<file path="src/rtl/prefetch_buffer.sv">
// Prefetch buffer: holds prefetched lines, fetched one at a time from memory, until a demand hit consumes them.
// Build option PF_STATS_EN adds saturating issue/hit/drop counters.
module prefetch_buffer #(
  parameter int unsigned DEPTH = 4,
  parameter int unsigned AW    = 16,
  parameter int unsigned DW    = 16
) (
  input  logic          clk,
  input  logic          reset,
  input  logic          pf_v,
  input  logic [AW-1:0] pf_addr,
  output logic          pf_drop,
  output logic          mem_req_v,
  input  logic          mem_req_rdy,
  output logic [AW-1:0] mem_req_addr,
  input  logic          mem_resp_v,
  input  logic [DW-1:0] mem_resp_data,
  input  logic          dmd_v,
  input  logic [AW-1:0] dmd_addr,
  output logic          dmd_hit,
  output logic [DW-1:0] dmd_data
`ifdef PF_STATS_EN
  ,
  output logic [15:0]   stat_issued,
  output logic [15:0]   stat_hits,
  output logic [15:0]   stat_drops
`endif
);

  localparam int unsigned PW = (DEPTH > 1) ? $clog2(DEPTH) : 1;

  typedef enum logic [1:0] {E_INVALID = 2'd0, E_PENDING = 2'd1, E_INFLIGHT = 2'd2, E_READY = 2'd3} ent_e;
  typedef enum logic [1:0] {S_IDLE, S_REQ, S_WAIT} fsm_e;

  ent_e          est_q   [DEPTH];
  ent_e          est_d   [DEPTH];
  logic [AW-1:0] addr_q  [DEPTH];
  logic [AW-1:0] addr_d  [DEPTH];
  logic [DW-1:0] data_q  [DEPTH];
  logic [DW-1:0] data_d  [DEPTH];
  logic [PW-1:0] rptr_q, rptr_d, sel_q, sel_d;
  fsm_e          fsm_q, fsm_d;
  logic          req_v_q, req_v_d;
  logic [AW-1:0] req_addr_q, req_addr_d;
  logic          drop_q, drop_d, hit_q, hit_d;
  logic [DW-1:0] hdata_q, hdata_d;

  logic          pend_found, dup, slot_found;
  logic [PW-1:0] pend_idx, slot_idx, idx;

  always_comb begin
    est_d      = est_q;
    addr_d     = addr_q;
    data_d     = data_q;
    rptr_d     = rptr_q;
    sel_d      = sel_q;
    fsm_d      = fsm_q;
    req_v_d    = req_v_q;
    req_addr_d = req_addr_q;
    drop_d     = 1'b0;
    hit_d      = 1'b0;
    hdata_d    = '0;
    pend_found = 1'b0;
    pend_idx   = '0;
    dup        = 1'b0;
    slot_found = 1'b0;
    slot_idx   = '0;
    idx        = '0;

    // Demand compares against pre-edge state; a READY hit is consumed.
    if (dmd_v) begin
      for (int unsigned i = 0; i < DEPTH; i++) begin
        if (est_q[PW'(i)] == E_READY && addr_q[PW'(i)] == dmd_addr) begin
          hit_d            = 1'b1;
          hdata_d          = data_q[PW'(i)];
          est_d[PW'(i)]    = E_INVALID;
        end
      end
    end

    case (fsm_q)
      S_IDLE: begin
        for (int unsigned k = 0; k < DEPTH; k++) begin
          idx = rptr_q + PW'(k);
          if (!pend_found && est_q[idx] == E_PENDING) begin
            pend_found = 1'b1;
            pend_idx   = idx;
          end
        end
        if (pend_found) begin
          est_d[pend_idx] = E_INFLIGHT;
          sel_d           = pend_idx;
          req_v_d         = 1'b1;
          req_addr_d      = addr_q[pend_idx];
          fsm_d           = S_REQ;
        end
      end
      S_REQ: begin
        if (mem_req_rdy) begin
          req_v_d = 1'b0;
          fsm_d   = S_WAIT;
        end
      end
      S_WAIT: begin
        if (mem_resp_v) begin
          est_d[sel_q]  = E_READY;
          data_d[sel_q] = mem_resp_data;
          fsm_d         = S_IDLE;
        end
      end
      default: fsm_d = S_IDLE;
    endcase

    // Insert sees post-consume state; an entry filled this same edge is not yet reusable.
    if (pf_v) begin
      for (int unsigned i = 0; i < DEPTH; i++) begin
        if (est_d[PW'(i)] != E_INVALID && addr_q[PW'(i)] == pf_addr) dup = 1'b1;
      end
      for (int unsigned k = 0; k < DEPTH; k++) begin
        idx = rptr_q + PW'(k);
        if (!slot_found && (est_d[idx] == E_INVALID ||
                            (est_d[idx] == E_READY && est_q[idx] == E_READY))) begin
          slot_found = 1'b1;
          slot_idx   = idx;
        end
      end
      if (!dup) begin
        if (slot_found) begin
          est_d[slot_idx]  = E_PENDING;
          addr_d[slot_idx] = pf_addr;
          rptr_d           = slot_idx + PW'(1);
        end else begin
          drop_d = 1'b1;
        end
      end
    end
  end

  always_ff @(posedge clk or posedge reset) begin
    if (reset) begin
      for (int unsigned i = 0; i < DEPTH; i++) begin
        est_q[PW'(i)]  <= E_INVALID;
        addr_q[PW'(i)] <= '0;
        data_q[PW'(i)] <= '0;
      end
      rptr_q     <= '0;
      sel_q      <= '0;
      fsm_q      <= S_IDLE;
      req_v_q    <= 1'b0;
      req_addr_q <= '0;
      drop_q     <= 1'b0;
      hit_q      <= 1'b0;
      hdata_q    <= '0;
    end else begin
      est_q      <= est_d;
      addr_q     <= addr_d;
      data_q     <= data_d;
      rptr_q     <= rptr_d;
      sel_q      <= sel_d;
      fsm_q      <= fsm_d;
      req_v_q    <= req_v_d;
      req_addr_q <= req_addr_d;
      drop_q     <= drop_d;
      hit_q      <= hit_d;
      hdata_q    <= hdata_d;
    end
  end

  assign pf_drop      = drop_q;
  assign mem_req_v    = req_v_q;
  assign mem_req_addr = req_addr_q;
  assign dmd_hit      = hit_q;
  assign dmd_data     = hdata_q;

`ifdef PF_STATS_EN
  localparam int unsigned SW = 16;
  localparam logic [SW-1:0] SAT = '1;

  logic [SW-1:0] iss_q, hits_q, drops_q;

  // Event counters stick at all-ones instead of wrapping.
  always_ff @(posedge clk or posedge reset) begin
    if (reset) begin
      iss_q   <= '0;
      hits_q  <= '0;
      drops_q <= '0;
    end else begin
      if (req_v_q && mem_req_rdy && iss_q != SAT) iss_q <= iss_q + SW'(1);
      if (hit_q && hits_q != SAT) hits_q <= hits_q + SW'(1);
      if (drop_q && drops_q != SAT) drops_q <= drops_q + SW'(1);
    end
  end

  assign stat_issued = iss_q;
  assign stat_hits   = hits_q;
  assign stat_drops  = drops_q;
`endif

endmodule

</file>
<file path="config.mk">
export PLATFORM = asap7
export DESIGN_NAME = prefetch_buffer
export DESIGN_NICKNAME = d
export VERILOG_FILES = /design/src/rtl/prefetch_buffer.sv
export SDC_FILE = /design/constraint.sdc
export NUM_CORES = 1
export LEC_CHECK = 0
export BUFFER_PORTS_ARGS = -buffer_cell BUFx4_ASAP7_75t_R
export CORE_UTILIZATION = 30
export CORNER = BC
export CTS_CLUSTER_SIZE = 28
export DETAILED_ROUTE_END_ITERATION = 7
export PLACE_DENSITY = 0.57
export SYNTH_ARGS = -nofsm -noshare
export SYNTH_HDL_FRONTEND = slang
export SYNTH_SLANG_ARGS = --single-unit
</file>
<file path="constraint.sdc">
# times in ps, capacitances in fF
create_clock -name clk -period 530 [get_ports clk]
set_input_delay 26.5 -clock clk [delete_from_list [all_inputs] [get_ports clk]]
set_output_delay 26.5 -clock clk [all_outputs]
set_load 1 [all_outputs]
</file>
==> results.cfg, run 1 <==
[sta]
maxSlewViolCount = 0
setup_violations = 0
fin_tns_setup_ps = 0
rsz0062_at_grt = no
timing.fmax_ghz = 1.95
skew_ps = 7.37
tightest_slew_ps = 190
slew_headroom_pct = 40.7
period_minus_slack_ps = 512
min_period_over_period_pct = 96.7
hold_violations = 0

[clock_network]
cts_tree = done
numCtsBuffers = 17
root_buffer = BUFx8
htree_num_levels = 4
clk_pin_slew_ps = 11
insertion_delay_ps = 64
cts-resized-gates = 0
cts_sinks = 177
cts_setup_buffers = 0
clockBufferDepth = 2
ctsHoldBuffers = 68

[logic_synthesis]
synth_area_per_cell_um2 = 0.140
synth_area_leaders = DFFASRHQNx1 39%, OA21x2 11%, XOR2x2 8.4%
synth_top_cell_by_area = DFFASRHQNx1
async_reset_ff_share_pct = 100
synth_common_cells = 188 x OA21x2, 177 x DFFASRHQNx1, 125 x INVx1, 93 x NAND2x1, 90 x XOR2x2
synth_top_area_share_pct = 39.2
synth_seq_cells = 177
ys_types = 43
yosysWarnings = 1
syn_inst = 1218
netlist_area_um2 = 171
ys_seq_area_share_pct = 39.2
synth_most_common_cell = OA21x2
synth_ff_type = DFFASRHQNx1

[drt]
drc_errors = 0
firstDrtPassIters = 4
first_iter_violations = 409
vias = 13000
avgRoutedWirePerCell_um = 2.81
viasPerCell = 7.76
drt_wl_total_um = 4720
ant_nets = 0

[floorplanning]
io_pins = 89
rows = 88
die_w_um = 25.9
dieArea_um2 = 670
core_area_um2 = 566
start_util_pct = 30.2
die_y_um = 25.9

[critical_path]
cp-end-kind = flop
arrival_ps = 560
worstPathMaxFanout = 33
critPathKind = reg -> reg
required_ps = 577
startpoint_type = flop

[outcome]
outcome = finished, final reports clean

[pwr]
pwr_density_cell_nw_per_um2 = 22400
peakVddDrop_mv = 8.56
p_leak_nw = 107

[layout]
finalCoreUtilization_pct = 35.5
antenna-diode-count = 0
drive_above_1_share_pct = 38.6
fin_nets = 1545
syn2layout_area_growth_pct = 17.5
design_area_um2 = 201

[place]
hpwl_um = 3340
place_area_um2 = 187
routabilityCongestion = 0.594
portBuffers = 88

[job]
max_cap_violations = 0

[global_route]
grtUsageTotal_pct = 8.52
first_global_vias = 11400
grt_max_degree = 83
grt_overflow = 0
grt_pass1_wl_um = 6960

[worst_hold_path]
min_path_type = in -> reg
-- flip-flops by register name, indices dropped and copies added, names as in the netlist --
name,cells
fsm_q,2
dmd_hit,1
pf_drop,1
mem_req_addr,16
mem_req_v,1
rptr_q,2
dmd_data,16
sel_q,2
est_q,8
addr_q,64
data_q,64
-- logic make-up after synthesis --
logic type | count (synthesis) | synth area share, %
AOI/OAI and AO/OA | 420 | 28.1
and+or+nand+nor | 304 | 16.4
buffers and inverters | 226 | 7.80
DFF | 177 | 39.2
xor gates and xnor gates | 90 | 8.44
other | 1 | 0.0256
-- critical path, stage by stage, from the launching register on --
cell         delay, ps
DFFASRHQNx1         42
INVx1               48
AO211x2             43
AO221x1             28
AND4x2              35
OA211x2             38
OAI21x1             26
AO32x1              36
OA21x2              21
AO22x1              25
NOR2x1              13
AOI22x1             16
BUFx3               40
NAND2x2             42
OA21x2              25
-- report_power, final --
| part | switching [mW] | internal, mW | leakage, nW |
|---|---|---|---|
| registers | 0.283 | 0.878 | 21.3 |
| clock network | 0.255 | 0.325 | 6.93 |
| logic | 1.40 | 1.36 | 79.0 |
| total | 1.94 | 2.56 | 107 |
-- cells in the final DEF, fill, tap and decap left out, drive strengths merged, types with 3 or more instances in the layout --
| master | synthesis | layout |
|---|---|---|
| AO32 | 13 | 13 |
| BUF | 100 | 196 |
| NOR2 | 43 | 43 |
| AO211 | 10 | 10 |
| AOI221 | 6 | 6 |
| OAI21 | 9 | 9 |
| AND5 | 12 | 12 |
| CKINVDC | 0 | 9 |
| AOI211 | 3 | 3 |
| OR3 | 46 | 46 |
| AO221 | 24 | 24 |
| OA21 | 188 | 188 |
| OA22 | 9 | 9 |
| INV | 126 | 131 |
| OA222 | 3 | 3 |
| DFFASRHQN | 177 | 177 |
| XOR2 | 90 | 90 |
| AND3 | 26 | 26 |
| OR4 | 5 | 5 |
| AND4 | 30 | 30 |
| NAND2 | 95 | 95 |
| OA211 | 15 | 15 |
| TIEHI | 1 | 177 |
| OAI22 | 9 | 9 |
| NOR3 | 3 | 3 |
| AOI22 | 17 | 17 |
| AO21 | 89 | 89 |
| AND2 | 33 | 33 |
| OR2 | 9 | 9 |
| AOI21 | 14 | 14 |
| AO22 | 6 | 6 |
-- final cells by class --
type	instances	area, µm²
Sequential cell	177	67.1
Inverter	126	5.55
Timing Repair Buffer	178	15.9
Multi-Input combinational cell	814	90.5
Clock buffer	18	5.54
Tie cell	177	7.74
Clock inverter	14	3.41
Fill cell	2644	365
Tap cell	176	5.13
-- path summary, 6_finish.rpt --
kind,startpoint,to,slack [ps],cells past startpoint
max reg2reg,rptr_q[1]$_DFFE_PP0P_,addr_q[50]$_DFFE_PP0P_,18,14
min in group asynchronous,reset,mem_req_addr[5]$_DFFE_PP0P_,6,3
max in group asynchronous,reset,sel_q[1]$_DFFE_PP0P_,393,4
max,rptr_q[1]$_DFFE_PP0P_,addr_q[50]$_DFFE_PP0P_,18,14
min reg2reg,mem_req_addr[10]$_DFFE_PP0P_,mem_req_addr[10]$_DFFE_PP0P_,39,1
min,pf_addr[13],addr_q[61]$_DFFE_PP0P_,5,3
-- layer usage --
layer / global-route usage, % / vias to the layer above / routed length [µm]
M7: 0 / - / 0
M6: 0 / 0 / 0
M5: 2.19 / 0 / 108
M4: 2.03 / 88 / 415
M3: 16.7 / 822 / 2270
M2: 20.7 / 7543 / 1930
M1: - / 4582 / -
-- through the flow --
step           hold slack [ps]  cells  total power, mW  setup slack, ps
3_5_place_dp              39.7   1580             3.89             29.2
5_1_grt                  0.465   1680             4.64             4.00
3_3_place_gp              38.8   1580             3.87             37.4
4_1_cts                  0.183   1680             4.49             24.6
6_report                  4.62   1680             4.51             17.7
2_1_floorplan             31.1   1394             3.59              106
Power figures use the tool's default switching activity.
==> run 2: changes to the inputs <==
--- a/config.mk
+++ b/config.mk
@@ -10,7 +10,8 @@
 export CORNER = BC
 export CTS_CLUSTER_SIZE = 28
 export DETAILED_ROUTE_END_ITERATION = 7
-export PLACE_DENSITY = 0.57
+export HOLD_SLACK_MARGIN = 12.0
+export PLACE_DENSITY_LB_ADDON = 0.15
 export SYNTH_ARGS = -nofsm -noshare
 export SYNTH_HDL_FRONTEND = slang
 export SYNTH_SLANG_ARGS = --single-unit
==> run 2 against run 1 <==
Net effect:
- sequential power barely moved
- critical endpoint is now addr_q[38]$_DFFE_PP0P_
- core utilization rose by 0.60 points
- highest routed layer unchanged
- wire length rose by 6.6%
- sequential share of layout area fell by 0.56 points
- combinational power rose by 4%
- register-to-register slack improved by 2 ps
- setup slack improved by 2.1 ps
- clock skew rose by 2.6 ps
==> results.cfg, run 2 (synthesis results as in run 1) <==
[outcome]
outcome = finished, final reports clean

[drt]
avgRoutedWirePerCell_um = 2.88
viasPerCell = 7.57
drt_wl_total_um = 5030
drc_errors = 0
ant_nets = 0
vias = 13200
first_iter_violations = 307
firstDrtPassIters = 5

[floorplanning]
start_util_pct = 30.2
die_w_um = 25.9
die_y_um = 25.9
rows = 88
io_pins = 89
core_area_um2 = 566
dieArea_um2 = 670

[layout]
syn2layout_area_growth_pct = 19.5
antenna-diode-count = 0
layout_common_cells = 188 x OA21x2, 177 x DFFASRHQNx1, 177 x TIEHIx1
fin_nets = 1609
design_area_um2 = 204
reg_top3 = addr_q: 64 flops, data_q: 64 flops
fillers = 2740
drive_above_1_share_pct = 41.1
final_common_cell = OA21x2

[pwr]
peakVddDrop_mv = 6.28
p_leak_nw = 111
cellInternalPower_mw = 2.67
swShare_pct = 42.4
pwr_density_cell_nw_per_um2 = 22700
seq_power_share_pct = 25.0
p_comb_share_pct = 62.1
p_clk_share_pct = 12.9
power.switching_mw = 1.97

[place]
hpwl_um = 3500
routabilityCongestion = 0.605
portBuffers = 88
place_area_um2 = 187

[sta]
slew_headroom_pct = 40.2
timing.hold.ws_ps = 15.2
maxSlewViolCount = 0
setup_violations = 0
min_period_over_period_pct = 96.3
rsz0062_at_grt = no
hold_violations = 0
skew_ps = 9.97
timing.fmax_ghz = 1.96
period_minus_slack_ps = 510
fin_tns_setup_ps = 0
tightest_slew_ps = 192

[critical_path]
arrival_ps = 569
startpoint_type = flop
required_ps = 589
worstPathMaxFanout = 30
critPathKind = reg -> reg
cp-end-kind = flop

[clock_network]
ctsHoldBuffers = 124
clk_pin_slew_ps = 13
cts_setup_buffers = 0
cts_sinks = 177
root_buffer = BUFx8
htree_num_levels = 4
clockBufferDepth = 2
insertion_delay_ps = 66
cts_tree = done
cts-resized-gates = 0
numCtsBuffers = 17

[global_route]
grt_pass1_wl_um = 7300
grtUsageTotal_pct = 9.07
grt_overflow = 0
first_global_vias = 11500
grt_max_degree = 67

[job]
max_cap_violations = 0

[worst_hold_path]
min_path_type = in -> reg
## run 2: changes by cell type in the layout (fill, tap and decap cells not counted)
cell and change:
BUFx12 +2, BUFx2 +62, BUFx3 +1, BUFx6f +1, BUFx8 +2, CKINVDCx10 -1
CKINVDCx5p33 -5, CKINVDCx6p67 -1, CKINVDCx8 -1, INVx3 -2, INVx4 +1, INVx5 +5
## run 2: layer usage
layer  vias up  track usage, %  wire, µm
M2        7692            22.7      2150
M5           0            1.83        92
M6           0               0         0
M1        4710               -         -
M7           -               0         0
M3         721            17.3      2370
M4          75            2.71       418
## run 2: critical path: stages (launching register included)
cell,delay [ps]
DFFASRHQNx1,45
BUFx3,30
OA211x2,43
AO221x1,30
AO211x2,22
OA211x2,41
AO31x2,28
OR4x1,32
OA211x2,32
OR5x1,32
AO32x1,26
AND4x1,30
BUFx3,35
AO21x1,25
OA21x2,13
BUFx2,13
## run 2: power by group through the flow
stage | clock, mW | combinational [mW] | sequential [mW]
6_report | 0.599 | 2.88 | 1.16
5_1_grt | 0.627 | 2.99 | 1.17
4_1_cts | 0.607 | 2.87 | 1.16
3_5_place_dp | 0 | 2.77 | 1.17
3_3_place_gp | 0 | 2.76 | 1.17
2_1_floorplan | 0 | 2.48 | 1.11
## run 2: final timing paths
kind,start,to,slack [ps],cells after the start
max,rptr_q[0]$_DFFE_PP0P_,addr_q[38]$_DFFE_PP0P_,20,15
min,pf_addr[12],addr_q[28]$_DFFE_PP0P_,15,4
max reg2reg,rptr_q[0]$_DFFE_PP0P_,addr_q[38]$_DFFE_PP0P_,20,15
min reg2reg,mem_req_v$_DFFE_PP0P_,mem_req_v$_DFFE_PP0P_,39,1
max in group asynchronous,reset,est_q[3]$_DFF_PP0_,384,5
min in group asynchronous,reset,mem_req_addr[1]$_DFFE_PP0P_,20,4
## run 2: through the flow
stage | util, % | power [mW] | worst slack [ps] | instances
final | 36.1 | 4.64 | 19.8 | 1744
after global routing | 36.1 | 4.79 | 6.75 | 1744
after CTS | 36.0 | 4.63 | 29.3 | 1738
after detailed placement | 33.1 | 3.93 | 38.2 | 1582
after global placement | 33.1 | 3.93 | 41.1 | 1582
after floorplan | - | 3.59 | 106 | 1394
## run 2: area by class of cell
| cell class | instances | area [µm²] | share of cell area [%] |
|---|---|---|---|
| flip-flops and latches | 177 | 67.1 | 32.8 |
| repair buffers | 242 | 20.7 | 10.1 |
| tie cells | 177 | 7.74 | 3.79 |
| well taps | 176 | 5.13 | 2.51 |
| clock buffers | 22 | 6.36 | 3.11 |
| clock inverters | 10 | 1.24 | 0.607 |
| inverters | 126 | 5.55 | 2.72 |
| multi-input cells | 814 | 90.5 | 44.3 |
==> run 3: changes to the inputs <==
--- a/config.mk
+++ b/config.mk
@@ -5,6 +5,7 @@
 export SDC_FILE = /design/constraint.sdc
 export NUM_CORES = 1
 export LEC_CHECK = 0
+export ABC_AREA = 1
 export BUFFER_PORTS_ARGS = -buffer_cell BUFx4_ASAP7_75t_R
 export CORE_UTILIZATION = 30
 export CORNER = BC
==> run 3 against run 2 <==
Net effect:
- core utilization barely moved
- first-iteration DRC count decreased by 5.2%
- final cell count increased by 23%
- critical endpoint is now addr_q[56]$_DFFE_PP0P_
- largest cell class unchanged
==> results.cfg, run 3 <==
[logic_synthesis]
synth_common_cells = 201 x INVx1, 177 x DFFASRHQNx1, 174 x NAND2x1, 149 x NOR2x1, 149 x OAI21x1
ys_seq_area_share_pct = 33.2
ys_types = 41
synth_top_cell_by_area = DFFASRHQNx1
synth_seq_cells = 177
synth_ff_type = DFFASRHQNx1
yosysWarnings = 1
async_reset_ff_share_pct = 100
synth_area_leaders = DFFASRHQNx1 33%, OAI21x1 8.6%, NAND2x1 7.5%
syn_inst = 1552
netlist_area_um2 = 202
synth_area_per_cell_um2 = 0.130
synth_top_area_share_pct = 33.2
synth_most_common_cell = INVx1

[clock_network]
numCtsBuffers = 17
clockBufferDepth = 2
htree_num_levels = 4
cts_sinks = 177
cts_tree = done
cts-resized-gates = 0
root_buffer = BUFx8
clk_pin_slew_ps = 16
insertion_delay_ps = 67

[drt]
vias = 15700
route.m4.wl_um = 468
drc_errors = 0
viasPerCell = 7.30
wl_m2_um = 2710
ant_nets = 0
drt_wl_total_um = 6320
firstDrtPassIters = 4
wl_m3_um = 3040
avgRoutedWirePerCell_um = 2.94
first_iter_violations = 291

[critical_path]
startpoint_type = flop
critPathKind = reg -> reg
arrival_ps = 553
reg2reg_to = addr_q[56]$_DFFE_PP0P_
required_ps = 577
r2r_setup_slack_ps = 25
cp-end-kind = flop
ff2ff_path_depth = 21
cp-endpoint = addr_q[56]$_DFFE_PP0P_
worstPathMaxFanout = 24
r2r-start = rptr_q[0]$_DFFE_PP0P_
cp-startpoint = rptr_q[0]$_DFFE_PP0P_

[global_route]
grt_pass1_wl_um = 9060
m3_usage_pct = 19.0
grtUsageTotal_pct = 9.68
first_global_vias = 13800
grtUsagem4_pct = 2.29
busiest_layer = M2
grt_use_m2_pct = 24.2
grt_overflow = 0
grt_max_degree = 89

[layout]
syn2layout_area_growth_pct = 18.8
antenna-diode-count = 0
layout_common_cells = 200 x INVx1, 177 x DFFASRHQNx1, 177 x TIEHIx1
final_common_cell = INVx1
drive_above_1_share_pct = 25.0
fin_nets = 1948
reg_top3 = addr_q: 64 flops, data_q: 64 flops

[outcome]
outcome = finished, final reports clean

[job]
max_cap_violations = 0

[floorplanning]
core_area_um2 = 663
dieArea_um2 = 780
io_pins = 89
die_y_um = 27.9
rows = 95
start_util_pct = 30.4
die_w_um = 27.9

[sta]
timing.hold.ws_ps = 14.1
timing.fmax_ghz = 1.98
rsz0062_at_grt = no
setup_violations = 0
fin_tns_setup_ps = 0
maxSlewViolCount = 0
period_minus_slack_ps = 505
min_period_over_period_pct = 95.4
tightest_slew_ps = 231
slew_headroom_pct = 27.7
hold_violations = 0
skew_ps = 9.69

[place]
portBuffers = 88
hpwl_um = 4700
routabilityCongestion = 0.615

[worst_hold_path]
min_path_type = in -> reg
hold_depth = 5
-- run 3: how the worst min path moves through the flow --
stage                            from                      to
after global placement     mem_resp_v    fsm_q[1]$_DFFE_PP0P_
final                            pf_v       pf_drop$_DFF_PP0_
after floorplan            mem_resp_v    fsm_q[1]$_DFFE_PP0P_
after CTS                 pf_addr[11]  addr_q[59]$_DFFE_PP0P_
after detailed placement   mem_resp_v    fsm_q[1]$_DFFE_PP0P_
after global routing      pf_addr[11]  addr_q[43]$_DFFE_PP0P_
-- run 3: through the flow --
stage | utilization (%) | area [µm²] | setup WS [ps] | std cells
after floorplan | - | 210 | 88.2 | 1728
after global placement | 33.3 | 221 | 27.4 | 1995
after detailed placement | 33.3 | 221 | 19.2 | 1995
after CTS | 36.0 | 239 | 15.7 | 2139
after global routing | 36.1 | 240 | 3.83 | 2145
final | 36.1 | 240 | 24.5 | 2145
-- run 3: final cells by class --
cell class | instances | area (µm²)
fillers | 3353 | 424
inverters | 205 | 9.05
clock inverters | 15 | 4.48
well taps | 238 | 6.94
clock buffers | 17 | 5.31
multi-input cells | 1065 | 117
tie cells | 177 | 7.74
flip-flops and latches | 177 | 67.1
repair buffers | 251 | 22.3
-- run 3: worst max-delay path, stage by stage, from the launching register on --
cell and delay (ps):
DFFASRHQNx1 52, BUFx6f 27, NAND2x1 27, AOI21x1 16, INVx1 10, NAND2x1 13
NAND2x2 20, NAND3x2 13, OAI21x1 26, AOI21x1 33, AOI21x1 25, NOR2x1 19
NAND2x1 16, NAND3x1 12, AND2x2 21, AO21x2 23, INVx1 15, AOI21x1 23
NAND3x2 20, BUFx6f 21, OAI21x1 13, NAND2x1 12
-- run 3: logic make-up after synthesis --
logic type / share of synthesized area, %
xor+xnor: 5.98
buf+inv: 8.85
simple gates: 27.1
flops: 33.2
other cells: 0.0217
compound gates: 24.8
-- run 3: timing repair --
item                                   CTS  global route
hold buffers                           112             0
setup buffers                            0             6
setup endpoints to repair                0            34
endpoints found under the hold margin  177             0
-- run 3: per-layer routing --
| layer | vias to the layer above | share of wire [%] |
|---|---|---|
| M7 | - | 0 |
| M1 | 5627 | - |
| M6 | 0 | 0 |
| M2 | 9180 | 43 |
| M4 | 72 | 7.4 |
| M3 | 778 | 48 |
| M5 | 0 | 1.5 |
Power of run 3 is left out: the tool's default activity adds up to more than one toggle a clock period on the data nets, which glitch-free logic cannot reach.
